## config.mk

```make
export PLATFORM = ihp-sg13g2
export DESIGN_NAME = hatch_fetch_arbiter
export DESIGN_NICKNAME = d
export VERILOG_FILES = /design/src/rtl/hatch_fetch_arbiter.sv
export SDC_FILE = /design/constraint.sdc
export NUM_CORES = 1
export LEC_CHECK = 0
export BUFFER_PORTS_ARGS = -buffer_cell sg13g2_buf_2
export CAP_MARGIN = 20
export CORE_MARGIN = 25
export CORE_UTILIZATION = 40
export DETAILED_ROUTE_END_ITERATION = 12
export PLACE_DENSITY = 0.63
export SETUP_SLACK_MARGIN = 0.05
export SYNTH_ARGS = -nofsm -noshare
export SYNTH_HDL_FRONTEND = slang
export SYNTH_SLANG_ARGS = --single-unit
export TNS_END_PERCENT = 5
```

## constraint.sdc

```tcl
create_clock -name clk -period 13.96 [get_ports clk]
set_clock_uncertainty 0.05 [all_clocks]
set_input_delay 1.396 -clock clk [delete_from_list [all_inputs] [get_ports clk]]
set_output_delay 1.396 -clock clk [all_outputs]
set_load 0.01 [all_outputs]
```

## src/rtl/hatch_fetch_arbiter.sv

```systemverilog
// rtl/hatch_fetch_arbiter.sv - two-port round-robin fetch arbiter for the 48-bit hatch instruction memory
// One transaction in flight; byte addresses are mapped to 6-byte word indices and range/alignment checked.
module hatch_fetch_arbiter #(
  parameter int DEPTH = 256,
  parameter int IDXW  = 8,
  parameter int DW    = 48
) (
  input  logic            clk,
  input  logic            rst,
  input  logic            req0_valid,
  input  logic [31:0]     req0_addr,
  output logic            req0_ready,
  output logic            rsp0_valid,
  output logic [DW-1:0]   rsp0_data,
  output logic            rsp0_err,
  input  logic            rsp0_ready,
  input  logic            req1_valid,
  input  logic [31:0]     req1_addr,
  output logic            req1_ready,
  output logic            rsp1_valid,
  output logic [DW-1:0]   rsp1_data,
  output logic            rsp1_err,
  input  logic            rsp1_ready,
  output logic            mem_en,
  output logic [IDXW-1:0] mem_index,
  input  logic [DW-1:0]   mem_rdata
);

  typedef enum logic [1:0] {IDLE, READ, RESP} state_t;

  state_t        state;
  logic          last_grant;
  logic          cur_port;
  logic          fresh;
  logic [DW-1:0] data_q;

  logic          grant;
  logic          accept;
  logic [31:0]   acc_addr;
  logic [31:0]   acc_idx;
  logic [31:0]   acc_rem;
  logic          acc_err;
  logic [DW-1:0] word;
  logic          rsp_done;

  always_comb begin
    grant = 1'b0;
    if (req0_valid && req1_valid) grant = ~last_grant;
    else                          grant = req1_valid;
  end

  // Gated by rst so nothing can be accepted while reset is still asserted.
  assign accept     = !rst && (state == IDLE) && (req0_valid || req1_valid);
  assign req0_ready = accept && !grant;
  assign req1_ready = accept && grant;

  assign acc_addr = grant ? req1_addr : req0_addr;
  assign acc_idx  = acc_addr / 32'd6;
  assign acc_rem  = acc_addr - acc_idx * 32'd6;
  assign acc_err  = (acc_rem != 32'd0) || (acc_idx >= 32'(DEPTH));

  // The first RESP cycle forwards the memory word directly, giving 2-cycle latency; later cycles replay the capture.
  assign word      = fresh ? mem_rdata : data_q;
  assign rsp0_data = rsp0_valid ? word : '0;
  assign rsp1_data = rsp1_valid ? word : '0;
  assign rsp_done  = cur_port ? (rsp1_valid && rsp1_ready) : (rsp0_valid && rsp0_ready);

  always_ff @(posedge clk or posedge rst) begin
    if (rst) begin
      state      <= IDLE;
      last_grant <= 1'b1;
      cur_port   <= 1'b0;
      fresh      <= 1'b0;
      data_q     <= '0;
      mem_en     <= 1'b0;
      mem_index  <= '0;
      rsp0_valid <= 1'b0;
      rsp0_err   <= 1'b0;
      rsp1_valid <= 1'b0;
      rsp1_err   <= 1'b0;
    end else begin
      case (state)
        IDLE: begin
          if (accept) begin
            last_grant <= grant;
            cur_port   <= grant;
            if (acc_err) begin
              state      <= RESP;
              data_q     <= '0;
              rsp0_valid <= !grant;
              rsp0_err   <= !grant;
              rsp1_valid <= grant;
              rsp1_err   <= grant;
            end else begin
              state     <= READ;
              mem_en    <= 1'b1;
              mem_index <= acc_idx[IDXW-1:0];
            end
          end
        end
        READ: begin
          state      <= RESP;
          mem_en     <= 1'b0;
          fresh      <= 1'b1;
          rsp0_valid <= !cur_port;
          rsp1_valid <= cur_port;
          rsp0_err   <= 1'b0;
          rsp1_err   <= 1'b0;
        end
        RESP: begin
          fresh <= 1'b0;
          if (fresh) data_q <= mem_rdata;
          if (rsp_done) begin
            state      <= IDLE;
            rsp0_valid <= 1'b0;
            rsp0_err   <= 1'b0;
            rsp1_valid <= 1'b0;
            rsp1_err   <= 1'b0;
          end
        end
        default: state <= IDLE;
      endcase
    end
  end

endmodule
```

## ihp-sg13g2_excerpts/config.mk

```make
# From ihp-sg13g2/config.mk (excerpt)
# A value set with ?= is a default, which the design's own settings replace.
export DONT_USE_CELLS += \
sg13g2_lgcp_1 \
sg13g2_sighold \
sg13g2_slgcp_1 \
sg13g2_dfrbp_2
export IO_PLACER_V ?= Metal2
export IO_PLACER_H ?= Metal3
export MIN_ROUTING_LAYER    ?= Metal2
export MAX_ROUTING_LAYER    ?= Metal5
```

## ihp-sg13g2_excerpts/tech.lef

```lef
# From ihp-sg13g2/lef/sg13g2_tech.lef (excerpt)
LAYER Metal2
  TYPE ROUTING ;
  DIRECTION VERTICAL ;
  PITCH 0.48 ;
  WIDTH 0.20 ;
END Metal2
LAYER Metal3
  TYPE ROUTING ;
  DIRECTION HORIZONTAL ;
  PITCH 0.42 ;
  WIDTH 0.20 ;
END Metal3
LAYER Metal4
  TYPE ROUTING ;
  DIRECTION VERTICAL ;
  PITCH 0.48 ;
  WIDTH 0.20 ;
END Metal4
LAYER Metal5
  TYPE ROUTING ;
  DIRECTION HORIZONTAL ;
  PITCH 0.42 ;
  WIDTH 0.20 ;
END Metal5
# From ihp-sg13g2/lef/sg13g2_stdcell.lef (excerpt)
SITE CoreSite
  CLASS CORE ;
  SIZE 0.48 BY 3.78 ;
END CoreSite
```

## ihp-sg13g2_excerpts/setRC.tcl

```tcl
# From ihp-sg13g2/setRC.tcl (excerpt)
# Resistance in kohm and capacitance in pF, per um of wire. Final timing uses extracted values instead.
set_layer_rc -layer Metal2 -resistance 2.53519E-03 -capacitance 1.69121E-04
set_layer_rc -layer Metal3 -resistance 1.54329E-03 -capacitance 1.82832E-04
set_layer_rc -layer Metal4 -resistance 6.31424E-04 -capacitance 1.66454E-04
set_layer_rc -layer Metal5 -resistance 6.84051E-04 -capacitance 8.57431E-05
set_wire_rc -signal -resistance 2.07259E-03 -capacitance 1.73072E-04
set_wire_rc -clock -resistance 2.48603E-03 -capacitance 1.44812E-04
```

## ihp-sg13g2_excerpts/cells.lib

```liberty
/* An excerpt, not the whole library; the values are those that the flow read. Cells: for some kinds
   of gate, the type with the most total area after synthesis of run 1. Some cells of the worst
   setup path after synthesis of run 1 are included. Some of that path's arcs have their delay
   table, in full. Of an arc's conditions, only those that set its delay on the path are kept.
   Everything else is left out. */
/* ihp-sg13g2/lib/sg13g2_stdcell_typ_1p20V_25C.lib */
library (sg13g2_stdcell_typ_1p20V_25C) {
  delay_model : table_lookup;
  capacitive_load_unit (1,pf);
  leakage_power_unit : "1pW";
  time_unit : "1ns";
  voltage_unit : "1V";
  nom_temperature : 25;
  nom_voltage : 1.2;
  operating_conditions (sg13g2_stdcell_typ_1p20V_25C) {
    process : 1;
    temperature : 25;
    voltage : 1.2;
  }
  lu_table_template (TIMING_DELAY_7x7ds1) {
    variable_1 : input_net_transition;
    variable_2 : total_output_net_capacitance;
  }
  cell (sg13g2_a21o_1) {
    area : 12.7008;
    cell_leakage_power : 158.296;
    pin (X) {
      direction : "output";
      function : "((A1*A2)+B1)";
    }
    pin (A1) {
      direction : "input";
      capacitance : 0.00271758;
    }
    pin (A2) {
      direction : "input";
      capacitance : 0.00280734;
    }
    pin (B1) {
      direction : "input";
      capacitance : 0.00263163;
    }
  }
  cell (sg13g2_a21oi_2) {
    area : 14.5152;
    pin (Y) {
      direction : "output";
      function : "!((A1*A2)+B1)";
      timing () {
        related_pin : "B1";
        timing_sense : negative_unate;
        timing_type : combinational;
        when : "(A1 * !A2)";
        cell_fall (TIMING_DELAY_7x7ds1) {
          index_1 ("0.0186, 0.0966, 0.174, 0.3294, 0.6408, 1.263, 2.5074");
          index_2 ("0.001, 0.0468, 0.078, 0.1296, 0.216, 0.36, 0.6");
          values ( \
            "0.0200406, 0.0739098, 0.108519, 0.165749, 0.261548, 0.421173, 0.687107", \
            "0.0394624, 0.119988, 0.157618, 0.216028, 0.3119, 0.471491, 0.737727", \
            "0.0497939, 0.154382, 0.198627, 0.262377, 0.360806, 0.520725, 0.786384", \
            "0.0622819, 0.205823, 0.262563, 0.340039, 0.450943, 0.616969, 0.883554", \
            "0.0789811, 0.281389, 0.358929, 0.461097, 0.599113, 0.792207, 1.0768", \
            "0.099006, 0.385669, 0.496649, 0.637281, 0.824483, 1.07112, 1.41148", \
            "0.121856, 0.518817, 0.680443, 0.886036, 1.14591, 1.48727, 1.9311" \
          );
        }
      }
    }
    pin (A1) {
      direction : "input";
      capacitance : 0.00581304;
    }
    pin (A2) {
      direction : "input";
      capacitance : 0.00608028;
    }
    pin (B1) {
      direction : "input";
      capacitance : 0.00564011;
    }
  }
  cell (sg13g2_and2_1) {
    area : 9.072;
    cell_leakage_power : 137.61;
    pin (X) {
      direction : "output";
      function : "(A*B)";
    }
    pin (A) {
      direction : "input";
      capacitance : 0.00254256;
    }
    pin (B) {
      direction : "input";
      capacitance : 0.00253612;
    }
  }
  cell (sg13g2_buf_2) {
    area : 9.072;
    pin (X) {
      direction : "output";
      function : "A";
      timing () {
        related_pin : "A";
        timing_sense : positive_unate;
        timing_type : combinational;
        cell_rise (TIMING_DELAY_7x7ds1) {
          index_1 ("0.0186, 0.0966, 0.174, 0.3294, 0.6408, 1.263, 2.5074");
          index_2 ("0.001, 0.0468, 0.078, 0.1296, 0.216, 0.36, 0.6");
          values ( \
            "0.0560683, 0.126202, 0.169967, 0.241918, 0.362315, 0.562233, 0.895548", \
            "0.0935084, 0.164723, 0.20844, 0.280341, 0.400506, 0.601202, 0.934418", \
            "0.117733, 0.190429, 0.234213, 0.306203, 0.42641, 0.626761, 0.960431", \
            "0.152792, 0.229717, 0.272788, 0.344359, 0.46425, 0.664215, 0.997503", \
            "0.200937, 0.287749, 0.330368, 0.401223, 0.520785, 0.719891, 1.05289", \
            "0.26609, 0.368462, 0.411913, 0.48229, 0.601108, 0.800279, 1.13212", \
            "0.354724, 0.48041, 0.528316, 0.600564, 0.719995, 0.917843, 1.24889" \
          );
        }
      }
    }
    pin (A) {
      direction : "input";
      capacitance : 0.00261926;
    }
  }
  cell (sg13g2_dfrbpq_1) {
    area : 48.9888;
    cell_leakage_power : 510.516;
    pin (Q) {
      direction : "output";
      function : "IQ";
    }
    pin (CLK) {
      direction : "input";
      capacitance : 0.00276968;
    }
    pin (D) {
      direction : "input";
      capacitance : 0.00141962;
    }
    pin (RESET_B) {
      direction : "input";
      capacitance : 0.00508666;
    }
    ff (IQ,IQN) {
      clear : "RESET_B'";
      clocked_on : "CLK";
      next_state : "D";
    }
  }
  cell (sg13g2_o21ai_1) {
    area : 9.072;
    cell_leakage_power : 126.64;
    pin (Y) {
      direction : "output";
      function : "!((A1+A2)*B1)";
      timing () {
        related_pin : "A1";
        timing_sense : negative_unate;
        timing_type : combinational;
        cell_fall (TIMING_DELAY_7x7ds1) {
          index_1 ("0.0186, 0.0966, 0.174, 0.3294, 0.6408, 1.263, 2.5074");
          index_2 ("0.001, 0.0234, 0.039, 0.0648, 0.108, 0.18, 0.3");
          values ( \
            "0.0463427, 0.141384, 0.206096, 0.312835, 0.491527, 0.788969, 1.28459", \
            "0.0732122, 0.176555, 0.241735, 0.348663, 0.527427, 0.824863, 1.32033", \
            "0.089886, 0.206298, 0.274053, 0.382101, 0.560917, 0.858647, 1.35448", \
            "0.11147, 0.254549, 0.329951, 0.444608, 0.626838, 0.925009, 1.42063", \
            "0.137592, 0.328458, 0.419869, 0.550991, 0.749079, 1.05726, 1.55546", \
            "0.166737, 0.433131, 0.552685, 0.716619, 0.949946, 1.29328, 1.81636", \
            "0.199399, 0.565233, 0.732938, 0.954609, 1.25187, 1.66783, 2.264" \
          );
        }
      }
    }
    pin (A1) {
      direction : "input";
      capacitance : 0.00337155;
    }
    pin (A2) {
      direction : "input";
      capacitance : 0.0033406;
    }
    pin (B1) {
      direction : "input";
      capacitance : 0.00320963;
    }
  }
}
```

# Cells and area after synthesis of run 1, for the excerpt's cell types
# cell_type count area_um2
set synth_cell_usage {}
lappend synth_cell_usage {dfrbpq_1 66 3233.3}
lappend synth_cell_usage {a21o_1 126 1600.3}
lappend synth_cell_usage {and2_1 134 1215.6}
lappend synth_cell_usage {o21ai_1 97 880.0}
lappend synth_cell_usage {buf_2 17 154.2}
lappend synth_cell_usage {a21oi_2 3 43.5}
lappend synth_cell_usage {{other types (31)} 820 8339.7}
lappend synth_cell_usage {{all cells} 1263 15466.7}

# Slew, load and delay along the worst setup path after synthesis of run 1
# Ideal clock, no wire load.
dict set report synth_launch {
  path_type {input port to flip-flop}
  input_arrival_ns 1.3960
}
# cell_type pins edges in_slew_ns fanout load_pF arc_delay_ns
set synth_path_arcs {}
lappend synth_path_arcs {buf_4 {A -> X} {fall -> fall} 0.0000 6 0.0197 0.0665}
lappend synth_path_arcs {inv_1 {A -> Y} {fall -> rise} 0.0294 6 0.0222 0.0872}
lappend synth_path_arcs {mux2_1 {S -> X} {rise -> fall} 0.0974 1 0.0030 0.1780}
lappend synth_path_arcs {a221oi_1 {A2 -> Y} {fall -> rise} 0.0354 1 0.0032 0.1445}
lappend synth_path_arcs {a22oi_1 {B1 -> Y} {rise -> fall} 0.1117 2 0.0101 0.1120}
lappend synth_path_arcs {xor2_1 {B -> X} {fall -> fall} 0.0959 4 0.0124 0.1436}
lappend synth_path_arcs {a221oi_1 {A1 -> Y} {fall -> rise} 0.1064 3 0.0088 0.2085}
lappend synth_path_arcs {and3_1 {C -> X} {rise -> rise} 0.1787 1 0.0027 0.1595}
lappend synth_path_arcs {buf_2 {A -> X} {rise -> rise} 0.0331 5 0.0172 0.0879}
lappend synth_path_arcs {mux2_1 {S -> X} {rise -> fall} 0.0468 4 0.0113 0.1810}
lappend synth_path_arcs {a221oi_1 {B1 -> Y} {fall -> rise} 0.0592 1 0.0027 0.1244}
lappend synth_path_arcs {buf_2 {A -> X} {rise -> rise} 0.1064 6 0.0168 0.1212}
lappend synth_path_arcs {{(+14 left out)} -- -- -- -- -- --}
lappend synth_path_arcs {buf_2 {A -> X} {rise -> rise} 0.0284 9 0.0254 0.0982}
lappend synth_path_arcs {and2_1 {A -> X} {rise -> rise} 0.0628 1 0.0027 0.0897}
lappend synth_path_arcs {buf_2 {A -> X} {rise -> rise} 0.0266 8 0.0294 0.1035}
lappend synth_path_arcs {mux2_1 {S -> X} {rise -> fall} 0.0705 1 0.0029 0.1665}
lappend synth_path_arcs {a221oi_1 {B1 -> Y} {fall -> rise} 0.0365 2 0.0055 0.1418}
lappend synth_path_arcs {and2_1 {A -> X} {rise -> rise} 0.1378 1 0.0023 0.1138}
lappend synth_path_arcs {buf_1 {A -> X} {rise -> rise} 0.0280 5 0.0170 0.1008}
lappend synth_path_arcs {a21oi_2 {B1 -> Y} {rise -> fall} 0.0786 4 0.0134 0.0550}
lappend synth_path_arcs {nor4_2 {B -> Y} {fall -> rise} 0.0624 1 0.0087 0.1670}
lappend synth_path_arcs {buf_8 {A -> X} {rise -> rise} 0.1397 5 0.0435 0.1245}
lappend synth_path_arcs {buf_8 {A -> X} {rise -> rise} 0.0400 10 0.0346 0.0795}
lappend synth_path_arcs {o21ai_1 {A1 -> Y} {rise -> fall} 0.0315 1 0.0014 0.0526}
dict set report synth_capture {
  arrival_ns 5.8513
  required_ns 13.7880
  slack_ns 7.9367
}

==> reports/qor.tcl, run 1 <==
set qor(pin_count_of_the_biggest_net_entering_global_routing) 17
set qor(cpPeakStageDelay_ns) 0.35
set qor(critPathRequiredTime_ns) 14.08
set qor(setup-tns-final_ns) 0
set qor(post-place-cells) 1484
set qor(cts-hold-fix-buffers) 0
set qor(worst_hold_path_type) {register to register}
set qor(period_minus_slack_ns) 7.77
set qor(post_cts.resized_instances) 0
set qor(clkLatencyLatePin_ns) 0.29
set qor(ys_top_cells_by_area) {sg13g2_dfrbpq_1 (21%), sg13g2_a21o_1 (10%), sg13g2_and2_1 (7.9%)}
set qor(max_freq_mhz) 129
set qor(floorplan.rows) 51
set qor(globalRouteTotalUtil_pct) 8.53
set qor(power_density_nw_per_um2) 79.1
set qor(num-nets-final) 1621
set qor(report.final.setup_viol) 0
set qor(route.vias.total) 9806
set qor(cts.clk_slew.worst_paths_ns) 0.03
set qor(ir_drop_mv) 1.93
set qor(synthDominantAreaCellType) {sg13g2_dfrbpq_1}
set qor(synth-warning-count) 1
set qor(power_leakage_nw) 1320
set qor(worst-path-buf-inv) 7
set qor(area_delta_synth_final_pct) 16.4
set qor(number_of_violations_reported_at_the_end_of_detailed_routing_iteration_0) 612
set qor(tritoncts_clock_tree) {built}
set qor(setup.worst_path.start_class) {input pin}
set qor(die_area_um2) 60800
set qor(synth_flop_cell) {sg13g2_dfrbpq_1}
set qor(clock_tree.buffer_depth) 2
set qor(seq_total_area_yosys_pct) 20.9
set qor(detail_route.vias_per_cell) 6.47
set qor(post_synth_inst_count) 1263
set qor(cts_max_level) 4
set qor(detailed_router_iteration_count_before_antenna_repair) 4
set qor(drv_fanout) 1
set qor(finalHoldViolCount) 0
set qor(drive_gt1_share_pct) 17.6
set qor(grt_setup_unrepaired) {false}
set qor(synth.cell_area_um2) 15500
set qor(drt_wl_total_um) 40300
set qor(yosysUniqueCellTypes) 37
set qor(initial_utilization_pct) 41.0
set qor(timing.setup.critical_path_class) {input pin to register}
set qor(end_kind) {register}
set qor(timing.slew.headroom_pct) 82.5
set qor(crit_path_top_delay_cell) {sg13g2_nand4_1}
set qor(chipWidth_um) 247
set qor(timing.final.max_slew_violations) 0
set qor(run_status) {finished, violations left}
set qor(port_buffers) 228
set qor(final_min_period_over_clock_period_pct) 55.6
set qor(worstMarginPinSlew_ns) 0.438
set qor(global_route_wire_length_before_repair_um) 63600
set qor(wire_per_inst_um) 26.6
set qor(final_cell_count_no_fill) 1515
set qor(num_tap_cells) 0
set qor(flops_latches_synth) 66
set qor(timing.critical_path.mode_cell) {sg13g2_buf_1}
set qor(antenna_violations_before_repair) 0
set qor(placeableCoreArea_um2) 37800
set qor(io_pins) 229
set qor(synth.top_cell.area_share_pct) 20.9
set qor(finalWeightedCongestion) 0.605
set qor(failing_checks) {fanout limit}
set qor(die_span_y_um) 247
set qor(tritoncts_num_sinks) 66
set qor(post-cts-setup-buffer-count) 0
set qor(drc) 0
set qor(cp_top_family) {simple AND/OR/NAND/NOR gates}
set qor(antenna-diode-count) 0
set qor(grt_remaining_overflow) 0
set qor(drv.max_cap_violation_count) 0
set qor(dpl_cell_area_um2) 17200
set qor(critPathArrivalTime_ns) 7.88
set qor(synthesis.nets) 1381
set qor(via_count_of_the_first_global_routing_pass) 9976
set qor(drt.antenna.violating_nets) 0
set qor(worstPathMaxFanout) 8
set qor(stdcell_area_um2) 18000
set qor(cts_inserted_buffers) 17
set qor(syn_avg_cell_area_um2) 12.2
set qor(clock-root-buffer) {sg13g2_buf_8}
set qor(dp.final_hpwl_um) 33600
set qor(whs_ns) 0.251
[metal layers]
layer,wire [µm],share of wire (%),GRT usage [%]
Metal2,20300,50,20.3
Metal4,1080,2.7,0.240
Metal3,18900,47,14.2
Metal5,0,0,0
[final timing paths]
kind,to,startpoint,slack [ns],depth (start not counted)
max,data_q[39]$_DFFE_PP0P_,req0_addr[28],6.19,33
min,rsp1_err$_DFFE_PP0P_,rsp1_err$_DFFE_PP0P_,0.25,2
max reg2reg,data_q[39]$_DFFE_PP0P_,last_grant$_DFFE_PP1P_,7.22,34
min reg2reg,rsp1_err$_DFFE_PP0P_,rsp1_err$_DFFE_PP0P_,0.25,2
max in group asynchronous,data_q[16]$_DFFE_PP0P_,rst,11.80,5
min in group asynchronous,data_q[26]$_DFFE_PP0P_,rst,1.37,2
[state kept, by name, summed over array words and instances, names as in the netlist]
name	count
cur_port	1
data_q	48
fresh	1
last_grant	1
mem_en	1
mem_index	8
rsp0_err	1
rsp0_valid	1
rsp1_err	1
rsp1_valid	1
state	2
[layout make-up]
type	instances	area, µm²
clock buffer	17	749
timing repair buffer	352	2970
sequential	66	3230
multi-input combinational	1048	10900
inverter	18	99.8
fill	2366	19800
clock inverter	14	76.2
[cell families (layout without fill, tap and decap cells)]
| group | count (synthesis) | count (layout) | share of synthesized area (%) |
|---|---|---|---|
| XOR/XNOR | 19 | 19 | 1.78 |
| buffers and inverters | 149 | 401 | 8.81 |
| flip-flops | 66 | 66 | 20.9 |
| multiplexers | 36 | 36 | 4.23 |
| AND/OR/NAND/NOR | 587 | 587 | 35.3 |
| AO/OA/AOI/OAI | 406 | 406 | 29.0 |
[cells in the final DEF, fill, tap and decap left out, types with 4 or more instances in the layout]
cell / n
sg13g2_buf_16: 16
sg13g2_nand2b_1: 63
sg13g2_buf_2: 228
sg13g2_nor3_1: 39
sg13g2_nor2_1: 72
sg13g2_and4_1: 6
sg13g2_a21oi_1: 69
sg13g2_xor2_1: 4
sg13g2_or4_1: 15
sg13g2_buf_1: 124
sg13g2_nor4_1: 17
sg13g2_mux2_1: 35
sg13g2_nand4_1: 21
sg13g2_dfrbpq_1: 66
sg13g2_nand2_1: 74
sg13g2_nor4_2: 6
sg13g2_or2_1: 4
sg13g2_and2_1: 134
sg13g2_and3_1: 15
sg13g2_o21ai_1: 97
sg13g2_nor3_2: 5
sg13g2_inv_1: 31
sg13g2_nand3_1: 36
sg13g2_xnor2_1: 15
sg13g2_nor2b_1: 65
sg13g2_a22oi_1: 76
sg13g2_a221oi_1: 35
sg13g2_a21o_1: 126
sg13g2_or3_1: 8
[worst min-delay path: stages, from the launching register on]
cell	delay, ns
sg13g2_dfrbpq_1	0.17
sg13g2_nand3_1	0.04
sg13g2_o21ai_1	0.05
[power breakdown]
group          total [mW]  switching (mW)  internal (mW)
Clock               0.247          0.0716          0.174
Combinational       0.776           0.437          0.339
Sequential          0.400          0.0393          0.361
Total                1.42           0.548          0.873
[cells in the mapped netlist, types with 2 or more instances]
library cell     number
sg13g2_a21o_1       126
sg13g2_a21oi_1       69
sg13g2_a21oi_2        3
sg13g2_a221oi_1      35
sg13g2_a22oi_1       76
sg13g2_and2_1       134
sg13g2_and3_1        15
sg13g2_and4_1         6
sg13g2_buf_1         89
sg13g2_buf_2         17
sg13g2_buf_4         14
sg13g2_buf_8         11
sg13g2_dfrbpq_1      66
sg13g2_inv_1         17
sg13g2_mux2_1        35
sg13g2_nand2_1       74
sg13g2_nand2_2        3
sg13g2_nand2b_1      63
sg13g2_nand3_1       36
sg13g2_nand3b_1       2
sg13g2_nand4_1       21
sg13g2_nor2_1        72
sg13g2_nor2b_1       65
sg13g2_nor3_1        39
sg13g2_nor3_2         5
sg13g2_nor4_1        17
sg13g2_nor4_2         6
sg13g2_o21ai_1       97
sg13g2_or2_1          4
sg13g2_or3_1          8
sg13g2_or4_1         15
sg13g2_xnor2_1       15
sg13g2_xor2_1         4
[per-stage QoR]
stage	util (%)	setup slack [ns]	total power, mW
5_1_grt	47.7	5.54	1.53
3_5_place_dp	45.5	5.99	1.17
3_3_place_gp	45.5	6.22	1.16
2_1_floorplan	-	7.94	1.00
6_report	47.7	6.19	1.42
4_1_cts	47.7	6.30	1.42
Note: power is estimated with default switching activity, not from simulation.
==> inputs of run 2 (changes only) <==
--- a/config.mk
+++ b/config.mk
@@ -10,7 +10,7 @@
 export CORE_MARGIN = 25
 export CORE_UTILIZATION = 40
 export DETAILED_ROUTE_END_ITERATION = 12
-export PLACE_DENSITY = 0.63
+export PLACE_DENSITY = 0.65
 export SETUP_SLACK_MARGIN = 0.05
 export SYNTH_ARGS = -nofsm -noshare
 export SYNTH_HDL_FRONTEND = slang
==> constraint.sdc (replaced) <==
create_clock -name clk -period 6.9 [get_ports clk]
set_clock_uncertainty 0.05 [all_clocks]
set_input_delay 0.69 -clock clk [delete_from_list [all_inputs] [get_ports clk]]
set_output_delay 0.69 -clock clk [all_outputs]
set_load 0.01 [all_outputs]
==> reports/qor.tcl, run 2 (synthesized netlist as in run 1, its figures left out) <==
set qor(wire_per_inst_um) 26.4 ;# was 26.6 µm
set qor(area_delta_synth_final_pct) 16.9 ;# was 16.4%
set qor(power_density_nw_per_um2) 160 ;# was 79.1 nW/µm²
set qor(die_area_um2) 60800 ;# unchanged
set qor(mostFrequentLayoutCell) {sg13g2_buf_2} ;# unchanged
set qor(grt_setup_unrepaired) {false} ;# unchanged
set qor(number_of_violations_reported_at_the_end_of_detailed_routing_iteration_0) 651 ;# was 612
set qor(finalHoldViolCount) 0 ;# unchanged
set qor(cts_max_level) 4 ;# unchanged
set qor(timing.critical_path.mode_cell) {sg13g2_a221oi_1} ;# was sg13g2_buf_1
set qor(placeableCoreArea_um2) 37800 ;# unchanged
set qor(drv.max_cap_violation_count) 0 ;# unchanged
set qor(pin_count_of_the_biggest_net_entering_global_routing) 17 ;# unchanged
set qor(cts.clk_slew.worst_paths_ns) 0.03 ;# about the same
set qor(period_minus_slack_ns) 6.39
set qor(finalWeightedCongestion) 0.609 ;# was 0.605
set qor(drt.antenna.violating_nets) 0 ;# unchanged
set qor(drc) 0 ;# unchanged
set qor(cts_inserted_buffers) 17 ;# unchanged
set qor(reg2reg_launch_point) {last_grant$_DFFE_PP1P_} ;# unchanged
set qor(globalRouteTotalUtil_pct) 8.34 ;# was 8.53%
set qor(report.final.setup_viol) 0 ;# unchanged
set qor(final_min_period_over_clock_period_pct) 92.5
set qor(layout.cells.most_common_list) {sg13g2_buf_2 (230), sg13g2_and2_1 (134), sg13g2_buf_1 (132)} ;# was sg13g2_buf_2 (228), sg13g2_and2_1 (134), sg13g2_a21o_1 (126)
set qor(dp.final_hpwl_um) 33600 ;# about the same
set qor(final_core_utilization_pct) 47.9 ;# was 47.7%
set qor(clock_tree.buffer_depth) 2 ;# unchanged
set qor(antenna-diode-count) 0 ;# unchanged
set qor(initial_utilization_pct) 41.0 ;# unchanged
set qor(holdPathEnd) {rsp1_err$_DFFE_PP0P_} ;# unchanged
set qor(global_route_wire_length_before_repair_um) 62400 ;# was 63,600 µm
set qor(setup.worst_path.start_class) {input pin} ;# unchanged
set qor(r2r.worst_path.cells) 32 ;# was 34
set qor(clock-root-buffer) {sg13g2_buf_8} ;# unchanged
set qor(max_freq_mhz) 157
set qor(chipWidth_um) 247 ;# unchanged
set qor(port_buffers) 228 ;# unchanged
set qor(r2r-end) {data_q[0]$_DFFE_PP0P_} ;# was data_q[39]$_DFFE_PP0P_
set qor(timing.final.max_slew_violations) 0 ;# unchanged
set qor(hold_path.startpoint) {rsp1_err$_DFFE_PP0P_} ;# unchanged
set qor(drt_wl_total_um) 40300 ;# about the same
set qor(num-nets-final) 1632 ;# was 1,621
set qor(critPathRequiredTime_ns) 7.00 ;# was 14.08 ns
set qor(post_cts.resized_instances) 0 ;# unchanged
set qor(metal4RoutedLength_um) 932 ;# was 1080 µm
set qor(largest_registers) {data_q: 48 flops, mem_index: 8 flops, state: 2 flops} ;# unchanged
set qor(run_status) {finished, violations left} ;# unchanged
set qor(die_span_y_um) 247 ;# unchanged
set qor(detailed_router_iteration_count_before_antenna_repair) 5 ;# was 4
set qor(cp_top_family) {compound AO/OA/AOI/OAI gates} ;# was simple AND/OR/NAND/NOR gates
set qor(power_leakage_nw) 1320 ;# about the same
set qor(multi_input_comb_area_um2) 10900 ;# unchanged
set qor(critPathArrivalTime_ns) 6.49 ;# was 7.88 ns
set qor(hold_path_cell_cnt) 2 ;# unchanged
set qor(drv_fanout) 1 ;# unchanged
set qor(timing.setup.critical_path_class) {input pin to register} ;# unchanged
set qor(setup-tns-final_ns) 0 ;# unchanged
set qor(num-fill-cells) 2352 ;# was 2,366
set qor(end_kind) {register} ;# unchanged
set qor(dpl_cell_area_um2) 17200 ;# about the same
set qor(ir_drop_mv) 3.12 ;# was 1.93 mV
set qor(stdcell_area_um2) 18100 ;# was 18,000 µm²
set qor(num_tap_cells) 0 ;# unchanged
set qor(via_count_of_the_first_global_routing_pass) 9985 ;# was 9,976
set qor(io_pins) 229 ;# unchanged
set qor(registers.top_by_ff_count) {data_q} ;# unchanged
set qor(worst-path-buf-inv) 7 ;# unchanged
set qor(cpPeakStageDelay_ns) 0.29 ;# was 0.35 ns
set qor(routedLengthmetal2_um) 20000 ;# was 20,300 µm
set qor(crit_path_top_delay_cell) {sg13g2_a221oi_1} ;# was sg13g2_nand4_1
set qor(timing.slew.headroom_pct) 79.6 ;# was 82.5%
set qor(worstMarginPinSlew_ns) 0.512 ;# was 0.438 ns
set qor(worst_hold_path_type) {register to register} ;# unchanged
set qor(route.vias.total) 9857 ;# was 9,806
set qor(route.metal3.wl_um) 19400 ;# was 18,900 µm
set qor(register_area_um2) 3230 ;# unchanged
set qor(largest_register_ff_count) 48 ;# unchanged
set qor(clkLatencyLatePin_ns) 0.29 ;# about the same
set qor(worstPathMaxFanout) 8 ;# unchanged
set qor(reg2reg_slack_ns) 0.81 ;# was 7.22 ns
set qor(failing_checks) {fanout limit} ;# unchanged
set qor(tritoncts_clock_tree) {built} ;# unchanged
set qor(floorplan.rows) 51 ;# unchanged
set qor(antenna_violations_before_repair) 0 ;# unchanged
set qor(drive_gt1_share_pct) 17.6 ;# about the same
set qor(detail_route.vias_per_cell) 6.46 ;# was 6.47
set qor(grt_remaining_overflow) 0 ;# unchanged
set qor(tritoncts_num_sinks) 66 ;# unchanged
[run 2: cell types whose count changed in the layout (fill, tap and decap cells not counted), sizes merged]
cell and delta:
buf +11
[run 2: how the worst max path moves through the flow]
| stage | slack, ns | startpoint | cells past startpoint | to |
|---|---|---|---|---|
| after global placement | 0.38 | req1_addr[29] | 32 | data_q[40]$_DFFE_PP0P_ |
| final | 0.51 | req1_addr[29] | 33 | data_q[0]$_DFFE_PP0P_ |
| after floorplan | 1.58 | req0_addr[31] | 38 | data_q[0]$_DFFE_PP0P_ |
| after detailed placement | 0.14 | req0_valid | 32 | data_q[47]$_DFFE_PP0P_ |
| after global routing | 0.11 | req1_addr[30] | 34 | data_q[47]$_DFFE_PP0P_ |
| after CTS | 0.44 | req1_addr[30] | 32 | data_q[35]$_DFFE_PP0P_ |
[run 2: worst reg2reg max path, delay by kind of cell, from the launching register on]
family                 cells  stage delay, ns
muxes                      3            0.62
AOI/OAI and AO/OA         11            2.00
DFF                        1            0.20
buffers and inverters      6            0.98
and+or+nand+nor           12            2.11
[run 2: where the power goes]
group,switching (mW),total (mW),internal (mW)
clock network,0.141,0.495,0.352
registers,0.0744,0.804,0.730
logic,0.904,1.60,0.693
[run 2: area by class of cell]
class | instances | share of cell area [%]
Clock buffer | 17 | 4.14
Clock inverter | 14 | 0.421
Inverter | 18 | 0.552
Multi-Input combinational cell | 1048 | 60.1
Sequential cell | 66 | 17.9
Timing Repair Buffer | 363 | 16.9
[run 2: repair_timing]
item / 4_1_cts / 5_1_grt
setup endpoints to repair: 0 / 56
setup buffers: 0 / 6
hold buffers: 0 / 0
[run 2: through the flow]
step / worst slack (ns) / instances / hold slack [ns] / total power, mW
after floorplan: 1.58 / 1263 / 0.236 / 2.03
after global placement: 0.380 / 1489 / 0.242 / 2.35
after detailed placement: 0.142 / 1489 / 0.243 / 2.37
after CTS: 0.439 / 1520 / 0.259 / 2.88
after global routing: 0.113 / 1526 / 0.276 / 3.09
final: 0.515 / 1526 / 0.254 / 2.90
[run 2: layer usage]
layer,track usage [%],vias to the layer above,share of wire (%)
Metal1,-,5072,-
Metal2,19.4,4576,50
Metal3,14.4,209,48
Metal4,0.0353,0,2.3
Metal5,0,-,0
==> inputs of run 3 (changes only) <==
--- a/config.mk
+++ b/config.mk
@@ -5,12 +5,13 @@
 export SDC_FILE = /design/constraint.sdc
 export NUM_CORES = 1
 export LEC_CHECK = 0
+export ABC_AREA = 1
 export BUFFER_PORTS_ARGS = -buffer_cell sg13g2_buf_2
 export CAP_MARGIN = 20
 export CORE_MARGIN = 25
 export CORE_UTILIZATION = 40
 export DETAILED_ROUTE_END_ITERATION = 12
-export PLACE_DENSITY = 0.65
+export PLACE_DENSITY = 0.71
 export SETUP_SLACK_MARGIN = 0.05
 export SYNTH_ARGS = -nofsm -noshare
 export SYNTH_HDL_FRONTEND = slang
==> reports/qor.tcl, run 3 <==
set qor(run_status) {finished, violations left} ;# unchanged
set qor(failing_checks) {fanout limit} ;# unchanged
set qor(num-fill-cells) 1429 ;# was 2,352
set qor(clock-root-buffer) {sg13g2_buf_8} ;# unchanged
set qor(synth-compound-area-share_pct) 9.06 ;# was 29.0%
set qor(pin_count_of_the_biggest_net_entering_global_routing) 17 ;# unchanged
set qor(synth_simple_gate_area_share_pct) 49.8 ;# was 35.3%
set qor(drt_wl_total_um) 26500 ;# was 40,300 µm
set qor(port_buffers) 228 ;# unchanged
set qor(seq_total_area_yosys_pct) 33.1 ;# was 20.9%
set qor(io_pins) 229 ;# unchanged
set qor(clkLatencyLatePin_ns) 0.29 ;# about the same
set qor(detail_route.vias_per_cell) 5.18 ;# was 6.46
set qor(timing.slew.headroom_pct) 90.8 ;# was 79.6%
set qor(route.vias.total) 6076 ;# was 9,857
set qor(largest_registers) {data_q: 48 flops, mem_index: 8 flops, state: 2 flops} ;# unchanged
set qor(max_freq_mhz) 151 ;# was 157 MHz
set qor(critPathRequiredTime_ns) 7.02 ;# was 7.00 ns
set qor(power.share.clock_pct) 22.3 ;# was 17.1%
set qor(global_route.usage.metal2_pct) 18.6 ;# was 19.4%
set qor(grt_remaining_overflow) 0 ;# unchanged
set qor(post_synth_inst_count) 857 ;# was 1,263
set qor(yosysUniqueCellTypes) 26 ;# was 37
set qor(mostFrequentLayoutCell) {sg13g2_buf_2} ;# unchanged
set qor(synth.top_cell.area_share_pct) 33.1 ;# was 20.9%
set qor(floorplan.rows) 40 ;# was 51
set qor(area_delta_synth_final_pct) 35.3 ;# was 16.9%
set qor(dp.final_hpwl_um) 21700 ;# was 33,600 µm
set qor(clock_tree.buffer_depth) 2 ;# unchanged
set qor(synth-warning-count) 1 ;# unchanged
set qor(worstMarginPinSlew_ns) 0.231 ;# was 0.512 ns
set qor(drv_fanout) 1 ;# unchanged
set qor(registers.top_by_ff_count) {data_q} ;# unchanged
set qor(internal_power_mw) 1.35 ;# was 1.78 mW
set qor(r2r-end) {data_q[29]$_DFFE_PP0P_} ;# was data_q[0]$_DFFE_PP0P_
set qor(tritoncts_num_sinks) 66 ;# unchanged
set qor(die_area_um2) 42600 ;# was 60,800 µm²
set qor(synth.area.mux_share_pct) 0.186 ;# was 4.23%
set qor(synthDominantAreaCellType) {sg13g2_dfrbpq_1} ;# unchanged
set qor(cts.clk_slew.worst_paths_ns) 0.03 ;# about the same
set qor(cts_inserted_buffers) 17 ;# unchanged
set qor(antenna_violations_before_repair) 0 ;# unchanged
set qor(use_metal4_pct) 0 ;# was 0.0353%
set qor(drc) 0 ;# unchanged
set qor(relative_contribution_of_sequential_cells_to_total_power_pct) 24.6 ;# was 27.8%
set qor(flops_latches_synth) 66 ;# unchanged
set qor(worst-path-buf-inv) 10 ;# was 7
set qor(cts-hold-fix-buffers) 0 ;# unchanged
set qor(num_tap_cells) 0 ;# unchanged
set qor(critPathArrivalTime_ns) 6.75 ;# was 6.49 ns
set qor(grt_setup_unrepaired) {true} ;# was false
set qor(reg2reg_slack_ns) 0.52 ;# was 0.81 ns
set qor(p_comb_share_pct) 53.1 ;# was 55.2%
set qor(cpPeakStageDelay_ns) 0.21 ;# was 0.29 ns
set qor(synthesis.nets) 975 ;# was 1,381
set qor(gr-max-usage-layer) {Metal2} ;# unchanged
set qor(cp_top_family) {simple AND/OR/NAND/NOR gates} ;# was compound AO/OA/AOI/OAI gates
set qor(setup-tns-final_ns) 0 ;# unchanged
set qor(global_route_wire_length_before_repair_um) 38600 ;# was 62,400 µm
set qor(most_common_cell_in_the_netlist) {sg13g2_nand2_1} ;# was sg13g2_and2_1
set qor(tritoncts_clock_tree) {built} ;# unchanged
set qor(die_span_y_um) 206 ;# was 247 µm
set qor(reg2reg_launch_point) {last_grant$_DFFE_PP1P_} ;# unchanged
set qor(post_synth_most_frequent_cells) {sg13g2_nand2_1 (219), sg13g2_nand2b_1 (123), sg13g2_nor2_1 (115)} ;# was sg13g2_and2_1 (134), sg13g2_a21o_1 (126), sg13g2_o21ai_1 (97)
set qor(power.switching_mw) 0.871 ;# was 1.12 mW
set qor(placeableCoreArea_um2) 23500 ;# was 37,800 µm²
set qor(drive_gt1_share_pct) 29.4 ;# was 17.6%
set qor(hold_path_cell_cnt) 2 ;# unchanged
set qor(synth_xor_area_share_pct) 0.446 ;# was 1.78%
set qor(holdPathEnd) {data_q[20]$_DFFE_PP0P_} ;# was rsp1_err$_DFFE_PP0P_
set qor(crit_path_top_delay_cell) {sg13g2_nand4_1} ;# was sg13g2_a221oi_1
set qor(cts_max_level) 4 ;# unchanged
set qor(power_leakage_nw) 721 ;# was 1320 nW
set qor(drt.antenna.violating_nets) 0 ;# unchanged
set qor(ys_top_cells_by_area) {sg13g2_dfrbpq_1 (33%), sg13g2_nand2_1 (16%), sg13g2_nand2b_1 (11%)} ;# was sg13g2_dfrbpq_1 (21%), sg13g2_a21o_1 (10%), sg13g2_and2_1 (7.9%)
set qor(globalRouteTotalUtil_pct) 7.84 ;# was 8.34%
set qor(syn_avg_cell_area_um2) 11.4 ;# was 12.2 µm²
set qor(timing.critical_path.mode_cell) {sg13g2_nand2_2} ;# was sg13g2_a221oi_1
set qor(setup.worst_path.start_class) {input pin} ;# unchanged
set qor(worst_hold_path_type) {register to register} ;# unchanged
set qor(power_mw) 2.22 ;# was 2.90 mW
set qor(detailed_router_iteration_count_before_antenna_repair) 5 ;# unchanged
set qor(synth_flop_cell) {sg13g2_dfrbpq_1} ;# unchanged
set qor(finalHoldViolCount) 0 ;# unchanged
set qor(num-nets-final) 1279 ;# was 1,632
set qor(chipWidth_um) 206 ;# was 247 µm
set qor(ir_drop_mv) 4.51 ;# was 3.12 mV
set qor(layout.cells.most_common_list) {sg13g2_buf_2 (234), sg13g2_nand2_1 (182), sg13g2_nand2b_1 (123)} ;# was sg13g2_buf_2 (230), sg13g2_and2_1 (134), sg13g2_buf_1 (132)
set qor(synth.cell_area_um2) 9770 ;# was 15,500 µm²
set qor(finalWeightedCongestion) 0.610 ;# was 0.609
set qor(timing.setup.critical_path_class) {input pin to register} ;# unchanged
set qor(power_density_nw_per_um2) 168 ;# was 160 nW/µm²
set qor(worstPathMaxFanout) 8 ;# unchanged
set qor(period_minus_slack_ns) 6.63 ;# was 6.39 ns
set qor(largest_register_ff_count) 48 ;# unchanged
set qor(initial_utilization_pct) 41.6 ;# was 41.0%
set qor(hold_path.startpoint) {data_q[20]$_DFFE_PP0P_} ;# was rsp1_err$_DFFE_PP0P_
set qor(report.final.setup_viol) 0 ;# unchanged
set qor(r2r.worst_path.cells) 67 ;# was 32
set qor(power_switching_share_pct) 39.2 ;# was 38.7%
set qor(timing.final.max_slew_violations) 0 ;# unchanged
set qor(final_min_period_over_clock_period_pct) 96.0 ;# was 92.5%
set qor(largest_family_of_logic_cells_by_synthesized_area) {simple AND/OR/NAND/NOR gates} ;# unchanged
set qor(end_kind) {register} ;# unchanged
set qor(antenna-diode-count) 0 ;# unchanged
set qor(groute.layer.metal3.usage_pct) 13.3 ;# was 14.4%
set qor(drv.max_cap_violation_count) 0 ;# unchanged
set qor(number_of_violations_reported_at_the_end_of_detailed_routing_iteration_0) 320 ;# was 651
set qor(wire_per_inst_um) 22.6 ;# was 26.4 µm
set qor(via_count_of_the_first_global_routing_pass) 5993 ;# was 9,985
-- run 3: metal layers --
metal / routed length, µm / vias up
Metal1: - / 3374
Metal2: 14200 / 2630
Metal3: 11900 / 72
Metal4: 344 / 0
Metal5: 0 / -
-- run 3: what timing repair did --
action	CTS	global route
endpoints found under the setup margin	0	63
gates resized for setup	0	57
setup buffers	0	38
endpoints found under the hold margin	0	0
-- run 3: area by class of cell --
class | count | area (µm²) | share of cell area (%)
timing repair buffer | 330 | 2910 | 22.0
clock inverter | 14 | 76.2 | 0.576
inverter | 53 | 298 | 2.25
clock buffer | 17 | 749 | 5.67
sequential | 66 | 3230 | 24.5
multi-input combinational | 693 | 5960 | 45.1
-- run 3: power by group through the flow --
| stage | combinational, mW | sequential, mW | clock [mW] |
|---|---|---|---|
| floorplan | 0.813 | 0.551 | 0 |
| global placement | 0.945 | 0.550 | 0 |
| detailed placement | 0.965 | 0.550 | 0 |
| CTS | 0.970 | 0.546 | 0.504 |
| global route | 1.31 | 0.547 | 0.519 |
| finish | 1.18 | 0.546 | 0.496 |
-- run 3: worst min-delay path: stages, from the launching register on --
cell and delay (ns):
sg13g2_dfrbpq_1 0.17, sg13g2_nand2_1 0.04, sg13g2_nand2_1 0.04
-- run 3: cells by family (layout without fill, tap and decap cells) --
kind of cell / count (synthesis) / after routing
muxes: 1 / 1
xor gates and xnor gates: 3 / 3
DFF: 66 / 66
and+or+nand+nor: 592 / 592
buffers and inverters: 98 / 414
AOI/OAI and AO/OA: 97 / 97
-- run 3: worst max path at each step --
stage                     from                      to  cells after the start
global placement    req0_valid  data_q[22]$_DFFE_PP0P_                     68
detailed placement  req0_valid  data_q[21]$_DFFE_PP0P_                     68
CTS                 req0_valid  data_q[22]$_DFFE_PP0P_                     70
global route        req0_valid  data_q[31]$_DFFE_PP0P_                     67
floorplan           req0_valid  data_q[32]$_DFFE_PP0P_                     66
finish              req0_valid  data_q[29]$_DFFE_PP0P_                     67
-- run 3: metrics by stage --
stage                     hold slack (ns)  std cells  cell area [µm²]  utilization [%]  setup WS, ns
after detailed placement            0.228       1105            11900             50.5       -0.0826
after floorplan                     0.212        857             9770                -          1.09
final                               0.235       1173            13200             56.2         0.273
after global placement              0.224       1105            11900             50.5         0.182
after CTS                           0.236       1136            12700             54.1         0.190
after global routing                0.248       1173            13200             56.2        -0.300
